### config.mk
export PLATFORM = ihp-sg13g2
export DESIGN_NAME = coproc_sequencer_flat
export DESIGN_NICKNAME = d
export VERILOG_FILES = /design/src/rtl/coproc_sequencer_if.sv /design/src/rtl/coproc_sequencer.sv /design/src/flat_wrapper.sv
export SDC_FILE = /design/constraint.sdc
export NUM_CORES = 1
export LEC_CHECK = 0
export BUFFER_PORTS_ARGS = -buffer_cell sg13g2_buf_1
export CELL_PAD_IN_SITES_DETAIL_PLACEMENT = 0
export CELL_PAD_IN_SITES_GLOBAL_PLACEMENT = 1
export CORE_ASPECT_RATIO = 0.9
export CORE_MARGIN = 20
export CORE_UTILIZATION = 33
export CTS_CLUSTER_DIAMETER = 120
export DETAILED_ROUTE_END_ITERATION = 12
export PLACE_DENSITY_LB_ADDON = 0.1
export REMOVE_ABC_BUFFERS = 1
export SYNTH_ARGS = -nofsm -noshare
export SYNTH_HDL_FRONTEND = slang
export SYNTH_SLANG_ARGS = --single-unit
### constraint.sdc
create_clock -name clk -period 1.54 [get_ports clk]
set_input_delay 0.308 -clock clk [delete_from_list [all_inputs] [get_ports clk]]
set_output_delay 0.308 -clock clk [all_outputs]
set_load 0.005 [all_outputs]
### src/rtl/coproc_sequencer_if.sv
// Byte-stream and coprocessor signals of the command sequencer, grouped so the
// sequencer (slave) and its environment (master) share one bundle.
interface coproc_sequencer_if #(
    parameter int WIDTH_DIN  = 128,
    parameter int WIDTH_DOUT = 128
);
    logic [7:0]            rx_data;
    logic                  rx_valid;
    logic [7:0]            tx_data;
    logic                  tx_valid;
    logic                  tx_ready;
    logic [WIDTH_DIN-1:0]  cp_din;
    logic                  cp_din_valid;
    logic                  cp_rst;
    logic [2:0]            cp_sel;
    logic [WIDTH_DOUT-1:0] cp_dout;
    logic                  busy;
    logic [7:0]            err_count;

    modport master (
        output rx_data, rx_valid, tx_ready, cp_dout,
        input  tx_data, tx_valid, cp_din, cp_din_valid, cp_rst, cp_sel, busy, err_count
    );

    modport slave (
        input  rx_data, rx_valid, tx_ready, cp_dout,
        output tx_data, tx_valid, cp_din, cp_din_valid, cp_rst, cp_sel, busy, err_count
    );
endinterface

### src/rtl/coproc_sequencer.sv
// Framed byte-command sequencer: assembles operands from RX, strobes them into the
// coprocessor, settles readback views and streams results out over TX.
module coproc_sequencer #(
    parameter int WIDTH_DIN      = 128,
    parameter int WIDTH_DOUT     = 128,
    parameter int GAP_CYCLES     = 256,
    parameter int SETTLE_CYCLES  = 128,
    parameter int RST_CYCLES     = 256,
    parameter int TIMEOUT_CYCLES = 1000000
) (
    input logic               clk,
    input logic               rst,
    coproc_sequencer_if.slave bus
);
    localparam int N_DIN   = WIDTH_DIN / 8;
    localparam int N_DOUT  = WIDTH_DOUT / 8;
    localparam int M1      = (GAP_CYCLES > SETTLE_CYCLES) ? GAP_CYCLES : SETTLE_CYCLES;
    localparam int M2      = (M1 > RST_CYCLES) ? M1 : RST_CYCLES;
    localparam int CNT_MAX = (M2 > TIMEOUT_CYCLES) ? M2 : TIMEOUT_CYCLES;
    localparam int CNT_W   = $clog2(CNT_MAX + 1);
    localparam int N_MAX   = (N_DIN > N_DOUT) ? N_DIN : N_DOUT;
    localparam int IDX_W   = $clog2(N_MAX + 1);

    localparam logic [7:0] OP_WRITE = 8'h01;
    localparam logic [7:0] OP_READ  = 8'h02;
    localparam logic [7:0] OP_RESET = 8'h03;

    typedef enum logic [2:0] {
        IDLE, RX_PAYLOAD, ISSUE, GAP, SETTLE, TX, CP_RESET
    } state_t;

    state_t                state_reg, state_next;
    logic [CNT_W-1:0]      cnt_reg, cnt_next;
    logic [IDX_W-1:0]      idx_reg, idx_next;
    logic                  op_read_reg, op_read_next;
    logic [WIDTH_DIN-1:0]  asm_reg, asm_next;
    logic [WIDTH_DIN-1:0]  din_reg, din_next;
    logic [WIDTH_DOUT-1:0] shift_reg, shift_next;
    logic [2:0]            sel_reg, sel_next;
    logic [7:0]            err_reg, err_next;
    logic                  proto_err;
    logic                  busy;

    always_ff @(posedge clk) begin
        if (rst) begin
            state_reg   <= IDLE;
            cnt_reg     <= '0;
            idx_reg     <= '0;
            op_read_reg <= 1'b0;
            asm_reg     <= '0;
            din_reg     <= '0;
            shift_reg   <= '0;
            sel_reg     <= 3'b100;
            err_reg     <= '0;
        end else begin
            state_reg   <= state_next;
            cnt_reg     <= cnt_next;
            idx_reg     <= idx_next;
            op_read_reg <= op_read_next;
            asm_reg     <= asm_next;
            din_reg     <= din_next;
            shift_reg   <= shift_next;
            sel_reg     <= sel_next;
            err_reg     <= err_next;
        end
    end

    // cnt_reg is shared: idle-byte timeout in RX_PAYLOAD, dwell length in GAP/SETTLE/CP_RESET.
    always_comb begin
        state_next   = state_reg;
        cnt_next     = cnt_reg;
        idx_next     = idx_reg;
        op_read_next = op_read_reg;
        asm_next     = asm_reg;
        din_next     = din_reg;
        shift_next   = shift_reg;
        sel_next     = sel_reg;
        proto_err    = 1'b0;
        case (state_reg)
            IDLE: begin
                if (bus.rx_valid) begin
                    cnt_next = '0;
                    idx_next = '0;
                    case (bus.rx_data)
                        OP_WRITE: begin state_next = RX_PAYLOAD; op_read_next = 1'b0; end
                        OP_READ:  begin state_next = RX_PAYLOAD; op_read_next = 1'b1; end
                        OP_RESET: state_next = CP_RESET;
                        default:  proto_err = 1'b1;
                    endcase
                end
            end
            RX_PAYLOAD: begin
                if (bus.rx_valid) begin
                    cnt_next = '0;
                    if (op_read_reg) begin
                        sel_next   = bus.rx_data[2:0];
                        state_next = SETTLE;
                    end else begin
                        asm_next = {bus.rx_data, asm_reg[WIDTH_DIN-1:8]};
                        idx_next = idx_reg + IDX_W'(1);
                        // Load the operand now so it is already stable during the strobe cycle.
                        if (idx_reg == IDX_W'(N_DIN - 1)) begin
                            din_next   = {bus.rx_data, asm_reg[WIDTH_DIN-1:8]};
                            state_next = ISSUE;
                        end
                    end
                end else if (cnt_reg == CNT_W'(TIMEOUT_CYCLES - 1)) begin
                    proto_err  = 1'b1;
                    state_next = IDLE;
                end else begin
                    cnt_next = cnt_reg + CNT_W'(1);
                end
            end
            ISSUE: begin
                cnt_next   = '0;
                state_next = GAP;
            end
            GAP: begin
                if (cnt_reg == CNT_W'(GAP_CYCLES - 1)) state_next = IDLE;
                else                                    cnt_next   = cnt_reg + CNT_W'(1);
            end
            SETTLE: begin
                if (cnt_reg == CNT_W'(SETTLE_CYCLES - 1)) begin
                    shift_next = bus.cp_dout;
                    idx_next   = '0;
                    state_next = TX;
                end else begin
                    cnt_next = cnt_reg + CNT_W'(1);
                end
            end
            TX: begin
                if (bus.tx_ready) begin
                    shift_next = {8'h00, shift_reg[WIDTH_DOUT-1:8]};
                    idx_next   = idx_reg + IDX_W'(1);
                    if (idx_reg == IDX_W'(N_DOUT - 1)) state_next = IDLE;
                end
            end
            CP_RESET: begin
                if (cnt_reg == CNT_W'(RST_CYCLES - 1)) state_next = IDLE;
                else                                    cnt_next   = cnt_reg + CNT_W'(1);
            end
            default: state_next = IDLE;
        endcase
    end

    assign busy = (state_reg != IDLE) && (state_reg != RX_PAYLOAD);

    // Overrun and protocol error are OR-ed so a coincidence counts once.
    always_comb begin
        err_next = err_reg;
        if (((bus.rx_valid && busy) || proto_err) && (err_reg != 8'hFF))
            err_next = err_reg + 8'd1;
    end

    assign bus.busy         = busy;
    assign bus.tx_valid     = (state_reg == TX);
    assign bus.tx_data      = shift_reg[7:0];
    assign bus.cp_din       = din_reg;
    assign bus.cp_din_valid = (state_reg == ISSUE);
    assign bus.cp_rst       = (state_reg == CP_RESET);
    assign bus.cp_sel       = sel_reg;
    assign bus.err_count    = err_reg;
endmodule

### src/flat_wrapper.sv
// flat-port wrapper written by rule: the top's interface ports become plain ports
module coproc_sequencer_flat 
#(
    parameter int WIDTH_DIN      = 128,
    parameter int WIDTH_DOUT     = 128,
    parameter int GAP_CYCLES     = 256,
    parameter int SETTLE_CYCLES  = 128,
    parameter int RST_CYCLES     = 256,
    parameter int TIMEOUT_CYCLES = 1000000
)
  (clk, rst, bus_rx_data, bus_rx_valid, bus_tx_ready, bus_cp_dout, bus_tx_data, bus_tx_valid, bus_cp_din, bus_cp_din_valid, bus_cp_rst, bus_cp_sel, bus_busy, bus_err_count);
  coproc_sequencer_if #(.WIDTH_DIN(WIDTH_DIN), .WIDTH_DOUT(WIDTH_DOUT)) bus_i ();
  input logic clk;
  input logic rst;
  input wire logic [$bits(bus_i.rx_data)-1:0] bus_rx_data;
  input wire logic [$bits(bus_i.rx_valid)-1:0] bus_rx_valid;
  input wire logic [$bits(bus_i.tx_ready)-1:0] bus_tx_ready;
  input wire logic [$bits(bus_i.cp_dout)-1:0] bus_cp_dout;
  output wire logic [$bits(bus_i.tx_data)-1:0] bus_tx_data;
  output wire logic [$bits(bus_i.tx_valid)-1:0] bus_tx_valid;
  output wire logic [$bits(bus_i.cp_din)-1:0] bus_cp_din;
  output wire logic [$bits(bus_i.cp_din_valid)-1:0] bus_cp_din_valid;
  output wire logic [$bits(bus_i.cp_rst)-1:0] bus_cp_rst;
  output wire logic [$bits(bus_i.cp_sel)-1:0] bus_cp_sel;
  output wire logic [$bits(bus_i.busy)-1:0] bus_busy;
  output wire logic [$bits(bus_i.err_count)-1:0] bus_err_count;
  assign bus_i.rx_data = bus_rx_data;
  assign bus_i.rx_valid = bus_rx_valid;
  assign bus_i.tx_ready = bus_tx_ready;
  assign bus_i.cp_dout = bus_cp_dout;
  assign bus_tx_data = bus_i.tx_data;
  assign bus_tx_valid = bus_i.tx_valid;
  assign bus_cp_din = bus_i.cp_din;
  assign bus_cp_din_valid = bus_i.cp_din_valid;
  assign bus_cp_rst = bus_i.cp_rst;
  assign bus_cp_sel = bus_i.cp_sel;
  assign bus_busy = bus_i.busy;
  assign bus_err_count = bus_i.err_count;
  coproc_sequencer #(.WIDTH_DIN(WIDTH_DIN), .WIDTH_DOUT(WIDTH_DOUT), .GAP_CYCLES(GAP_CYCLES), .SETTLE_CYCLES(SETTLE_CYCLES), .RST_CYCLES(RST_CYCLES), .TIMEOUT_CYCLES(TIMEOUT_CYCLES)) u_core (.clk(clk), .rst(rst), .bus(bus_i));
endmodule
==> results of run 1 <==
cell families (layout without fill, tap and decap cells):
kind of cell	Yosys count	after routing	synth area share [%]
buf+inv	213	696	6.00
other cells	1	416	0.0202
compound gates	307	307	7.88
flops	416	416	56.8
mux	127	127	6.43
xor+xnor	16	16	0.648
simple gates	1016	1016	22.2
layout make-up:
cell class	count	area, um^2
clock buffer	65	2950
fill	6670	61600
inverter	14	78.0
multi-input combinational	1466	13500
sequential	416	20400
tie	416	3020
timing repair buffer	617	6010
metal layers:
layer   vias to the layer above  global-route usage, %  part of all wire, %
Metal1                     8632                      -                    -
Metal5                        -                      0                    0
Metal2                     6690                   16.9                   54
Metal4                        0                      0                 0.54
Metal3                       65                   12.2                   45
through the flow:
step	instance area [um^2]	hold slack [ns]	util, %	cells	TNS (ns)
2_1_floorplan	36800	0.266	-	2312	-2051.72
3_3_place_gp	42500	0.281	39.5	2910	-5.50
3_5_place_dp	42500	0.283	39.5	2912	-13.99
4_1_cts	45500	0.146	42.3	2979	0
5_1_grt	45900	0.152	42.7	2994	-0.366
6_report	45900	0.210	42.7	2994	0
power breakdown:
| group | switching (mW) | total, mW | internal (mW) |
|---|---|---|---|
| sequential | 0.0122 | 14.7 | 14.7 |
| clock | 3.29 | 9.42 | 6.13 |
| combinational | 0.406 | 0.675 | 0.268 |
| total | 3.71 | 24.8 | 21.1 |
synthesized netlist by cell type, types with 8 or more instances:
library cell	number	area share, %
nor2_1	280	5.7
buf_1	110	2.2
nor2b_1	10	0.25
nor3_1	124	3.1
a21oi_1	269	6.8
mux2_1	126	6.4
a22oi_1	8	0.24
dfrbpq_1	416	57
nor4_1	9	0.27
o21ai_1	24	0.61
buf_8	26	1.7
xor2_1	11	0.45
inv_1	14	0.21
buf_2	46	1.2
or3_1	9	0.32
and2_1	13	0.33
nand4_1	13	0.39
buf_4	17	0.69
nand3_1	15	0.38
nand2_1	513	10
timing repair:
action,CTS,global route
pin swaps,2,14
setup buffers,2,15
setup endpoints to repair,44,240
resized for setup,6,68
hold buffers,0,0
gates cloned,0,0
critical path, stage by stage, from the launching register on:
cell and delay [ns]:
dfrbpq_2 0.20, nor4_2 0.15, nand3_1 0.14, buf_2 0.12, nor3_2 0.12, a21o_1 0.12
buf_8 0.10, buf_2 0.09, buf_8 0.08, buf_2 0.08, nor2_1 0.04, nor3_1 0.09
path summary, 6_finish.rpt:
kind                                                           end                               start  depth (start not counted)
worst min-delay path            u_core.shift_reg[121]$_SDFFE_PP0P_                    bus_cp_dout[121]                          3
worst max register to register  u_core.shift_reg[114]$_SDFFE_PP0P_      u_core.cnt_reg[8]$_SDFFE_PP0P_                         11
worst min register to register  u_core.bus.cp_din[28]$_SDFFE_PP0P_  u_core.bus.cp_din[28]$_SDFFE_PP0P_                          2
worst max-delay path            u_core.shift_reg[114]$_SDFFE_PP0P_      u_core.cnt_reg[8]$_SDFFE_PP0P_                         11
==> flow_summary.toml, run 1 <==
[sta]
rsz0062_at_grt = "yes"
drv_fanout = 0
finalClockSkew_ns = 0.00876
worst_pin_slew_ns = 0.372
fmax_ghz = 0.684
drv_slew = 0
layout_setup_ws_ns = 0.0782
setup_viol = 0
relSlewSlack_pct = 85.2
period_needed_ns = 1.46
finalCritPeriodShare_pct = 94.9
hold_viol = 0

[floorplanning]
ios = 291
die_area_um2 = 137000
initial_utilization_pct = 33.3
n_tap_cell = 0
die_h_um = 353
die_x_um = 387
coreArea_um2 = 108000
row_count = 82

[layout]
antenna_cells = 0
syn_to_final_growth_pct = 28.1
layout.cells.most_common = "nand2_1"
final_nets = 3132
layout_common_cells = "nand2_1 (511), buf_1 (443), tiehi (416)"
drive_gt1_share_pct = 9.59

[global_routing]
grt_usage_pct = 7.15
antenna_found_initial = 0
grt-ovfl-total = 0
grt_max_degree = 9
grt_pass1_vias = 16900
grt_pass1_wl_um = 117000

[detailed_routing]
post_drt_wl_per_cell_um = 25.4
postRouteAntennaNets = 0
wirelength_um = 76000
first_pass_iters = 4
vias = 15400
drt_iter0_drc = 379
drc_errors = 0
via_per_inst = 5.14
wl_metal4_um = 409
wl_metal3_um = 34500
wl_metal2_um = 41100

[placement]
gp_congestion = 0.512
port_buffers = 290
hpwl_um = 60500
post-place-ws_ns = -0.174

[min_path]
hold_class = "in2reg"

[yosys]
ys_warn_count = 1
ys_types = 37
syn_area_um2 = 35900
seq_area_frac_synth_pct = 56.8
ys.flop_type = "dfrbpq_1"
netlist_instances = 2096
ys_seq_elements = 416
syn_area_per_cell_um2 = 17.1

[setup_path]
endpoint_kind = "flop"
cp_max_fo = 8
required_ns = 1.70
critPathKind = "reg2reg"
startpoint_type = "flop"
r2r_setup_slack_ns = 0.08
critPathArrivalTime_ns = 1.62

[clock_tree]
htreeDepth = 3
cts.path.max_buffers = 3
clkTransAtPathRegs_ns = 0.03
cts_tree = "done"
cts_root_buf = "buf_16"
numCtsBuffers = 61
clk_latency_ns = 0.29
clock-sinks = 416

[power_and_ir_drop]
power_mw = 24.8
power_density_nw_per_um2 = 539
p_leak_nw = 4060
ir_drop_mv = 21.9

[flow_run]
cap_violations = 0

[status]
status = "complete, no violations"
No activity file was read; power rests on OpenSTA's default activity.
==> inputs of run 2 (changes only) <==
--- a/config.mk
+++ b/config.mk
@@ -12,6 +12,7 @@
 export CORE_MARGIN = 20
 export CORE_UTILIZATION = 33
 export CTS_CLUSTER_DIAMETER = 120
+export CTS_CLUSTER_SIZE = 5
 export DETAILED_ROUTE_END_ITERATION = 12
 export PLACE_DENSITY_LB_ADDON = 0.1
 export REMOVE_ABC_BUFFERS = 1
==> constraint.sdc (replaced) <==
create_clock -name clk -period 1.65 [get_ports clk]
set_input_delay 0.165 -clock clk [delete_from_list [all_inputs] [get_ports clk]]
set_output_delay 0.165 -clock clk [all_outputs]
set_load 0.005 [all_outputs]
==> flow_summary.toml, run 2 (synthesis results as in run 1) <==
[detailed_routing]
wl_metal3_um = 34900
post_drt_wl_per_cell_um = 25.3
wl_metal2_um = 41500
postRouteAntennaNets = 0
wl_metal4_um = 315
wirelength_um = 76700
first_pass_iters = 4
drc_errors = 0
drt_iter0_drc = 450
vias = 15600
via_per_inst = 5.15

[power_and_ir_drop]
p_leak_nw = 4010
netSwitchingFraction_pct = 15.2
power_mw = 28.1
internal-power_mw = 23.9
combPwrFrac_pct = 2.1
power_density_nw_per_um2 = 599
p_sw_mw = 4.28
power.share.clock_pct = 49.2
pwr-share-seq_pct = 48.7
ir_drop_mv = 18.5

[sta]
fmax_ghz = 0.634
period_needed_ns = 1.58
hold_slack_ns = 0.0711
drv_slew = 0
finalCritPeriodShare_pct = 95.6
rsz0062_at_grt = "yes"
relSlewSlack_pct = 88.5
hold_viol = 0
finalClockSkew_ns = 0.00866
layout_setup_ws_ns = 0.0732
worst_pin_slew_ns = 0.288
setup_viol = 0
drv_fanout = 1

[flow_run]
cap_violations = 0

[global_routing]
grt_usage_pct = 7.28
grt_pass1_wl_um = 117000
antenna_found_initial = 0
grt_max_degree = 17
grt-ovfl-total = 0
grt_pass1_vias = 17100

[setup_path]
cp_max_fo = 5
startpoint_type = "flop"
endpoint_kind = "flop"
reg2regPathDepth = 11
required_ns = 1.86
r2r_end = "u_core.idx_reg[2]$_SDFFE_PP0P_"
critPathKind = "reg2reg"
rr_startpoint = "u_core.cnt_reg[5]$_SDFFE_PP0P_"
critPathArrivalTime_ns = 1.79
r2r_setup_slack_ns = 0.07

[min_path]
hp-start = "bus_rx_data[3]"
hold_class = "in2reg"
hold_depth = 3
hold_end = "u_core.asm_reg[123]$_SDFFE_PP0P_"

[floorplanning]
n_tap_cell = 0
die_h_um = 353
row_count = 82
coreArea_um2 = 108000
ios = 291
die_area_um2 = 137000
initial_utilization_pct = 33.3
die_x_um = 387

[clock_tree]
clock-sinks = 416
clk_latency_ns = 0.34
clkTransAtPathRegs_ns = 0.02
htreeDepth = 4
cts.path.max_buffers = 3
cts_root_buf = "buf_16"
numCtsBuffers = 101
cts_tree = "done"

[placement]
post-place-ws_ns = -0.161
port_buffers = 290
hpwl_um = 59700
gp_congestion = 0.511

[layout]
layout_common_cells = "nand2_1 (512), buf_1 (509), tiehi (416)"
final_nets = 3160
finish.utilization_pct = 43.7
syn_to_final_growth_pct = 31.0
layout.cells.most_common = "nand2_1"
drive_gt1_share_pct = 7.19
antenna_cells = 0

[status]
violations = "fanout limit"
status = "finished with violations"
-- run 2: changes by cell type in the layout (fill, tap and decap cells not counted), moves of 4 or more --
cell           change
buf_8             -47
buf_16            +43
dfrbpq_1           +4
buf_1             +66
nor3_1             +5
nor2_1            +15
nor3_2             -5
buf_2             -34
dlygate4sd3_1     +12
dfrbpq_2           -4
nor2_2            -15
-- run 2: final cells by class --
cell class / count / area (um^2)
clock buffers: 114 / 5150
clock inverters: 1 / 5.44
fillers: 6649 / 60600
inverters: 14 / 76.2
multi-input cells: 1466 / 13400
flip-flops and latches: 416 / 20400
tie cells: 416 / 3020
repair buffers: 605 / 4980
-- run 2: routing by layer --
layer | track usage, % | share of wire (%)
Metal3 | 12.3 | 45
Metal2 | 17.2 | 54
Metal4 | 0 | 0.41
Metal5 | 0 | 0
-- run 2: power groups by stage --
stage / Sequential [mW] / Clock [mW] / Combinational (mW)
after floorplan: 13.8 / 0 / 0.241
after global placement: 13.8 / 0 / 0.557
after detailed placement: 13.8 / 0 / 0.555
after CTS: 13.7 / 14.1 / 0.575
after global routing: 13.7 / 14.5 / 0.666
final: 13.7 / 13.8 / 0.583
-- run 2: worst max-delay path: stages, from the launching register on --
cell,delay [ns]
dfrbpq_2,0.19
and4_2,0.20
nand4_1,0.19
buf_1,0.11
buf_1,0.07
buf_1,0.06
buf_1,0.07
o21ai_1,0.09
buf_2,0.12
nand2_2,0.09
or4_1,0.19
a21oi_2,0.07
-- run 2: worst max path at each step --
stage | to | slack (ns) | start | depth (start not counted)
6_report | u_core.idx_reg[2]$_SDFFE_PP0P_ | 0.07 | u_core.cnt_reg[5]$_SDFFE_PP0P_ | 11
5_1_grt | u_core.idx_reg[1]$_SDFFE_PP0P_ | -0.02 | u_core.cnt_reg[5]$_SDFFE_PP0P_ | 12
4_1_cts | u_core.idx_reg[2]$_SDFFE_PP0P_ | -0.02 | u_core.cnt_reg[14]$_SDFFE_PP0P_ | 10
3_5_place_dp | u_core.shift_reg[47]$_SDFFE_PP0P_ | -0.16 | u_core.cnt_reg[4]$_SDFFE_PP0P_ | 11
3_3_place_gp | u_core.state_reg[0]$_SDFFE_PP0P_ | -0.01 | bus_rx_data[7] | 8
2_1_floorplan | u_core.bus.cp_din[0]$_SDFFE_PP0P_ | -7.95 | u_core.state_reg[0]$_SDFFE_PP0P_ | 5
-- run 2: per-stage QoR --
step	setup TNS [ns]	instances	instance area (um^2)
floorplan	-2010.00	2312	36800
global placement	-0.0103	2883	41300
detailed placement	-4.34	2885	41300
CTS	-0.0244	3017	46700
global route	-0.0502	3032	47000
finish	0	3032	47000
-- run 2: what timing repair did --
action / in CTS / in global routing
hold endpoints to repair: 14 / 0
hold buffers: 12 / 0
pin swaps: 3 / 13
endpoints found under the setup margin: 52 / 246
resized for setup: 11 / 33
setup buffers: 5 / 16
==> inputs of run 3 (changes only) <==
--- a/config.mk
+++ b/config.mk
@@ -6,15 +6,12 @@
 export NUM_CORES = 1
 export LEC_CHECK = 0
 export BUFFER_PORTS_ARGS = -buffer_cell sg13g2_buf_1
-export CELL_PAD_IN_SITES_DETAIL_PLACEMENT = 0
-export CELL_PAD_IN_SITES_GLOBAL_PLACEMENT = 1
 export CORE_ASPECT_RATIO = 0.9
 export CORE_MARGIN = 20
 export CORE_UTILIZATION = 33
 export CTS_CLUSTER_DIAMETER = 120
 export CTS_CLUSTER_SIZE = 5
 export DETAILED_ROUTE_END_ITERATION = 12
-export PLACE_DENSITY_LB_ADDON = 0.1
 export REMOVE_ABC_BUFFERS = 1
 export SYNTH_ARGS = -nofsm -noshare
 export SYNTH_HDL_FRONTEND = slang
==> flow_summary.toml, run 3 (synthesis results as in run 1) <==
[status]
status = "finished with violations"
violations = "fanout limit"

[detailed_routing]
wirelength_um = 73700
postRouteAntennaNets = 0
via_per_inst = 5.27
vias = 15900
drt_iter0_drc = 646
post_drt_wl_per_cell_um = 24.4
first_pass_iters = 4
drc_errors = 0

[setup_path]
endpoint_kind = "flop"
startpoint_type = "input pin"
rr_startpoint = "u_core.cnt_reg[10]$_SDFFE_PP0P_"
endpoint = "u_core.state_reg[0]$_SDFFE_PP0P_"
cp_max_fo = 4
crit_family = "simple AND/OR/NAND/NOR gates"
max_stage_delay_ns = 0.36
required_ns = 1.87
critPathKind = "in2reg"
r2r_setup_slack_ns = 0.10
reg2regPathDepth = 10
worst-path-stages = 8
cpMaxStageDelayCell = "dlygate4sd3_1"
path_cells = "dlygate4sd3_1, buf_1, nor4_1, nand3_1, a221oi_1, o21ai_1, or4_1, a21oi_1"
startpoint = "bus_rx_data[7]"
r2r_end = "u_core.shift_reg[8]$_SDFFE_PP0P_"
critPathArrivalTime_ns = 1.80
critPathBufInv = 2

[flow_run]
cap_violations = 0

[layout]
stdcell_count = 3024
fillers = 6413
antenna_cells = 0
final_nets = 3152
layout.cells.most_common = "nand2_1"
layout_common_cells = "nand2_1 (513), buf_1 (482), tiehi (416)"
syn_to_final_growth_pct = 31.4
drive_gt1_share_pct = 7.37

[global_routing]
grt_pass1_vias = 16600
grt_pass1_wl_um = 112000
grt_usage_pct = 6.91
antenna_found_initial = 0
grt_max_degree = 17
grt-ovfl-total = 0

[power_and_ir_drop]
p_leak_nw = 4060
power_density_nw_per_um2 = 597
ir_drop_mv = 18.8

[floorplanning]
row_count = 82
die_h_um = 353
n_tap_cell = 0
die_x_um = 387
initial_utilization_pct = 33.3
die_area_um2 = 137000
ios = 291
coreArea_um2 = 108000

[sta]
worst_pin_slew_ns = 0.360
finalClockSkew_ns = 0.0186
finalCritPeriodShare_pct = 96.3
relSlewSlack_pct = 85.6
drv_slew = 0
drv_fanout = 1
tns_ns = 0
fmax_ghz = 0.630
setup_viol = 0
hold_viol = 0
rsz0062_at_grt = "no"
period_needed_ns = 1.59

[clock_tree]
cts.path.max_buffers = 3
clock-sinks = 416
numCtsBuffers = 101
cts_tree = "done"
clkTransAtPathRegs_ns = 0.02
clk_latency_ns = 0.35
cts_root_buf = "buf_16"
htreeDepth = 4

[placement]
gp_congestion = 0.502
hpwl_um = 56400
port_buffers = 290
dp.cells = 2880

[min_path]
hold_class = "in2reg"
run 3: changes by cell type in the layout (fill, tap and decap cells not counted), moves of 9 or more:
| cell | before | now |
|---|---|---|
| buf_2 | 46 | 55 |
| buf_4 | 25 | 15 |
| buf_1 | 509 | 482 |
| dlygate4sd3_1 | 12 | 21 |
| buf_8 | 14 | 24 |
run 3: report_power, final:
group          internal (mW)  switching [mW]  total (mW)
registers               13.7          0.0122        13.7
logic                  0.248           0.365       0.613
clock network           9.95            3.88        13.8
run 3: worst min-delay path by stage:
| stage | from | end | slack (ns) | cells after the start |
|---|---|---|---|---|
| after detailed placement | u_core.asm_reg[13]$_SDFFE_PP0P_ | u_core.asm_reg[13]$_SDFFE_PP0P_ | 0.29 | 2 |
| after global placement | u_core.bus.cp_din[70]$_SDFFE_PP0P_ | u_core.bus.cp_din[70]$_SDFFE_PP0P_ | 0.28 | 2 |
| after floorplan | rst | u_core.idx_reg[2]$_SDFFE_PP0P_ | 0.21 | 1 |
| after CTS | bus_cp_dout[2] | u_core.shift_reg[2]$_SDFFE_PP0P_ | 0.0004 | 4 |
| after global routing | bus_cp_dout[30] | u_core.shift_reg[30]$_SDFFE_PP0P_ | 0.0003 | 4 |
| final | bus_cp_dout[15] | u_core.shift_reg[15]$_SDFFE_PP0P_ | 0.11 | 4 |
run 3: tightest hold or removal path: cells and delay by family:
kind                   cells  cell delay (ns)
multiplexers               1             0.11
AND/OR/NAND/NOR            2             0.10
buffers and inverters      1             0.05
run 3: per-layer routing:
layer / up-vias / part of all wire (%) / GRT usage, % / routed length [um]
Metal1: 8694 / - / - / -
Metal2: 7079 / 56 / 17.3 / 41100
Metal3: 164 / 43 / 11.0 / 31400
Metal4: 0 / 1.4 / 0.0155 / 1070
Metal5: - / 0 / 0 / 0
run 3: stage by stage:
step	util (%)	worst slack (ns)	hold WS, ns	area (um^2)	power (mW)
floorplan	-	-7.95	0.215	36800	14.0
global placement	38.6	0.0320	0.283	41500	14.4
detailed placement	38.6	-0.101	0.285	41500	14.4
CTS	43.7	0.0214	0.000416	47000	28.3
global route	43.8	0.00185	0.000343	47100	28.8
finish	43.8	0.0618	0.108	47100	28.1
run 3: what timing repair did:
item / CTS / global route
gates resized for setup: 1 / 14
hold buffers: 19 / 2
setup buffers: 2 / 6
setup endpoints to repair: 8 / 120
pin swaps: 2 / 7
endpoints found under the hold margin: 24 / 2
run 3: layout make-up:
cell class	instances	area (um^2)	area share (%)
Sequential cell	416	20400	43.3
Multi-Input combinational cell	1466	13300	28.3
Clock buffer	114	5150	10.9
Timing Repair Buffer	597	5150	10.9
Tie cell	416	3020	6.41
Inverter	14	76.2	0.162
Clock inverter	1	5.44	0.0116
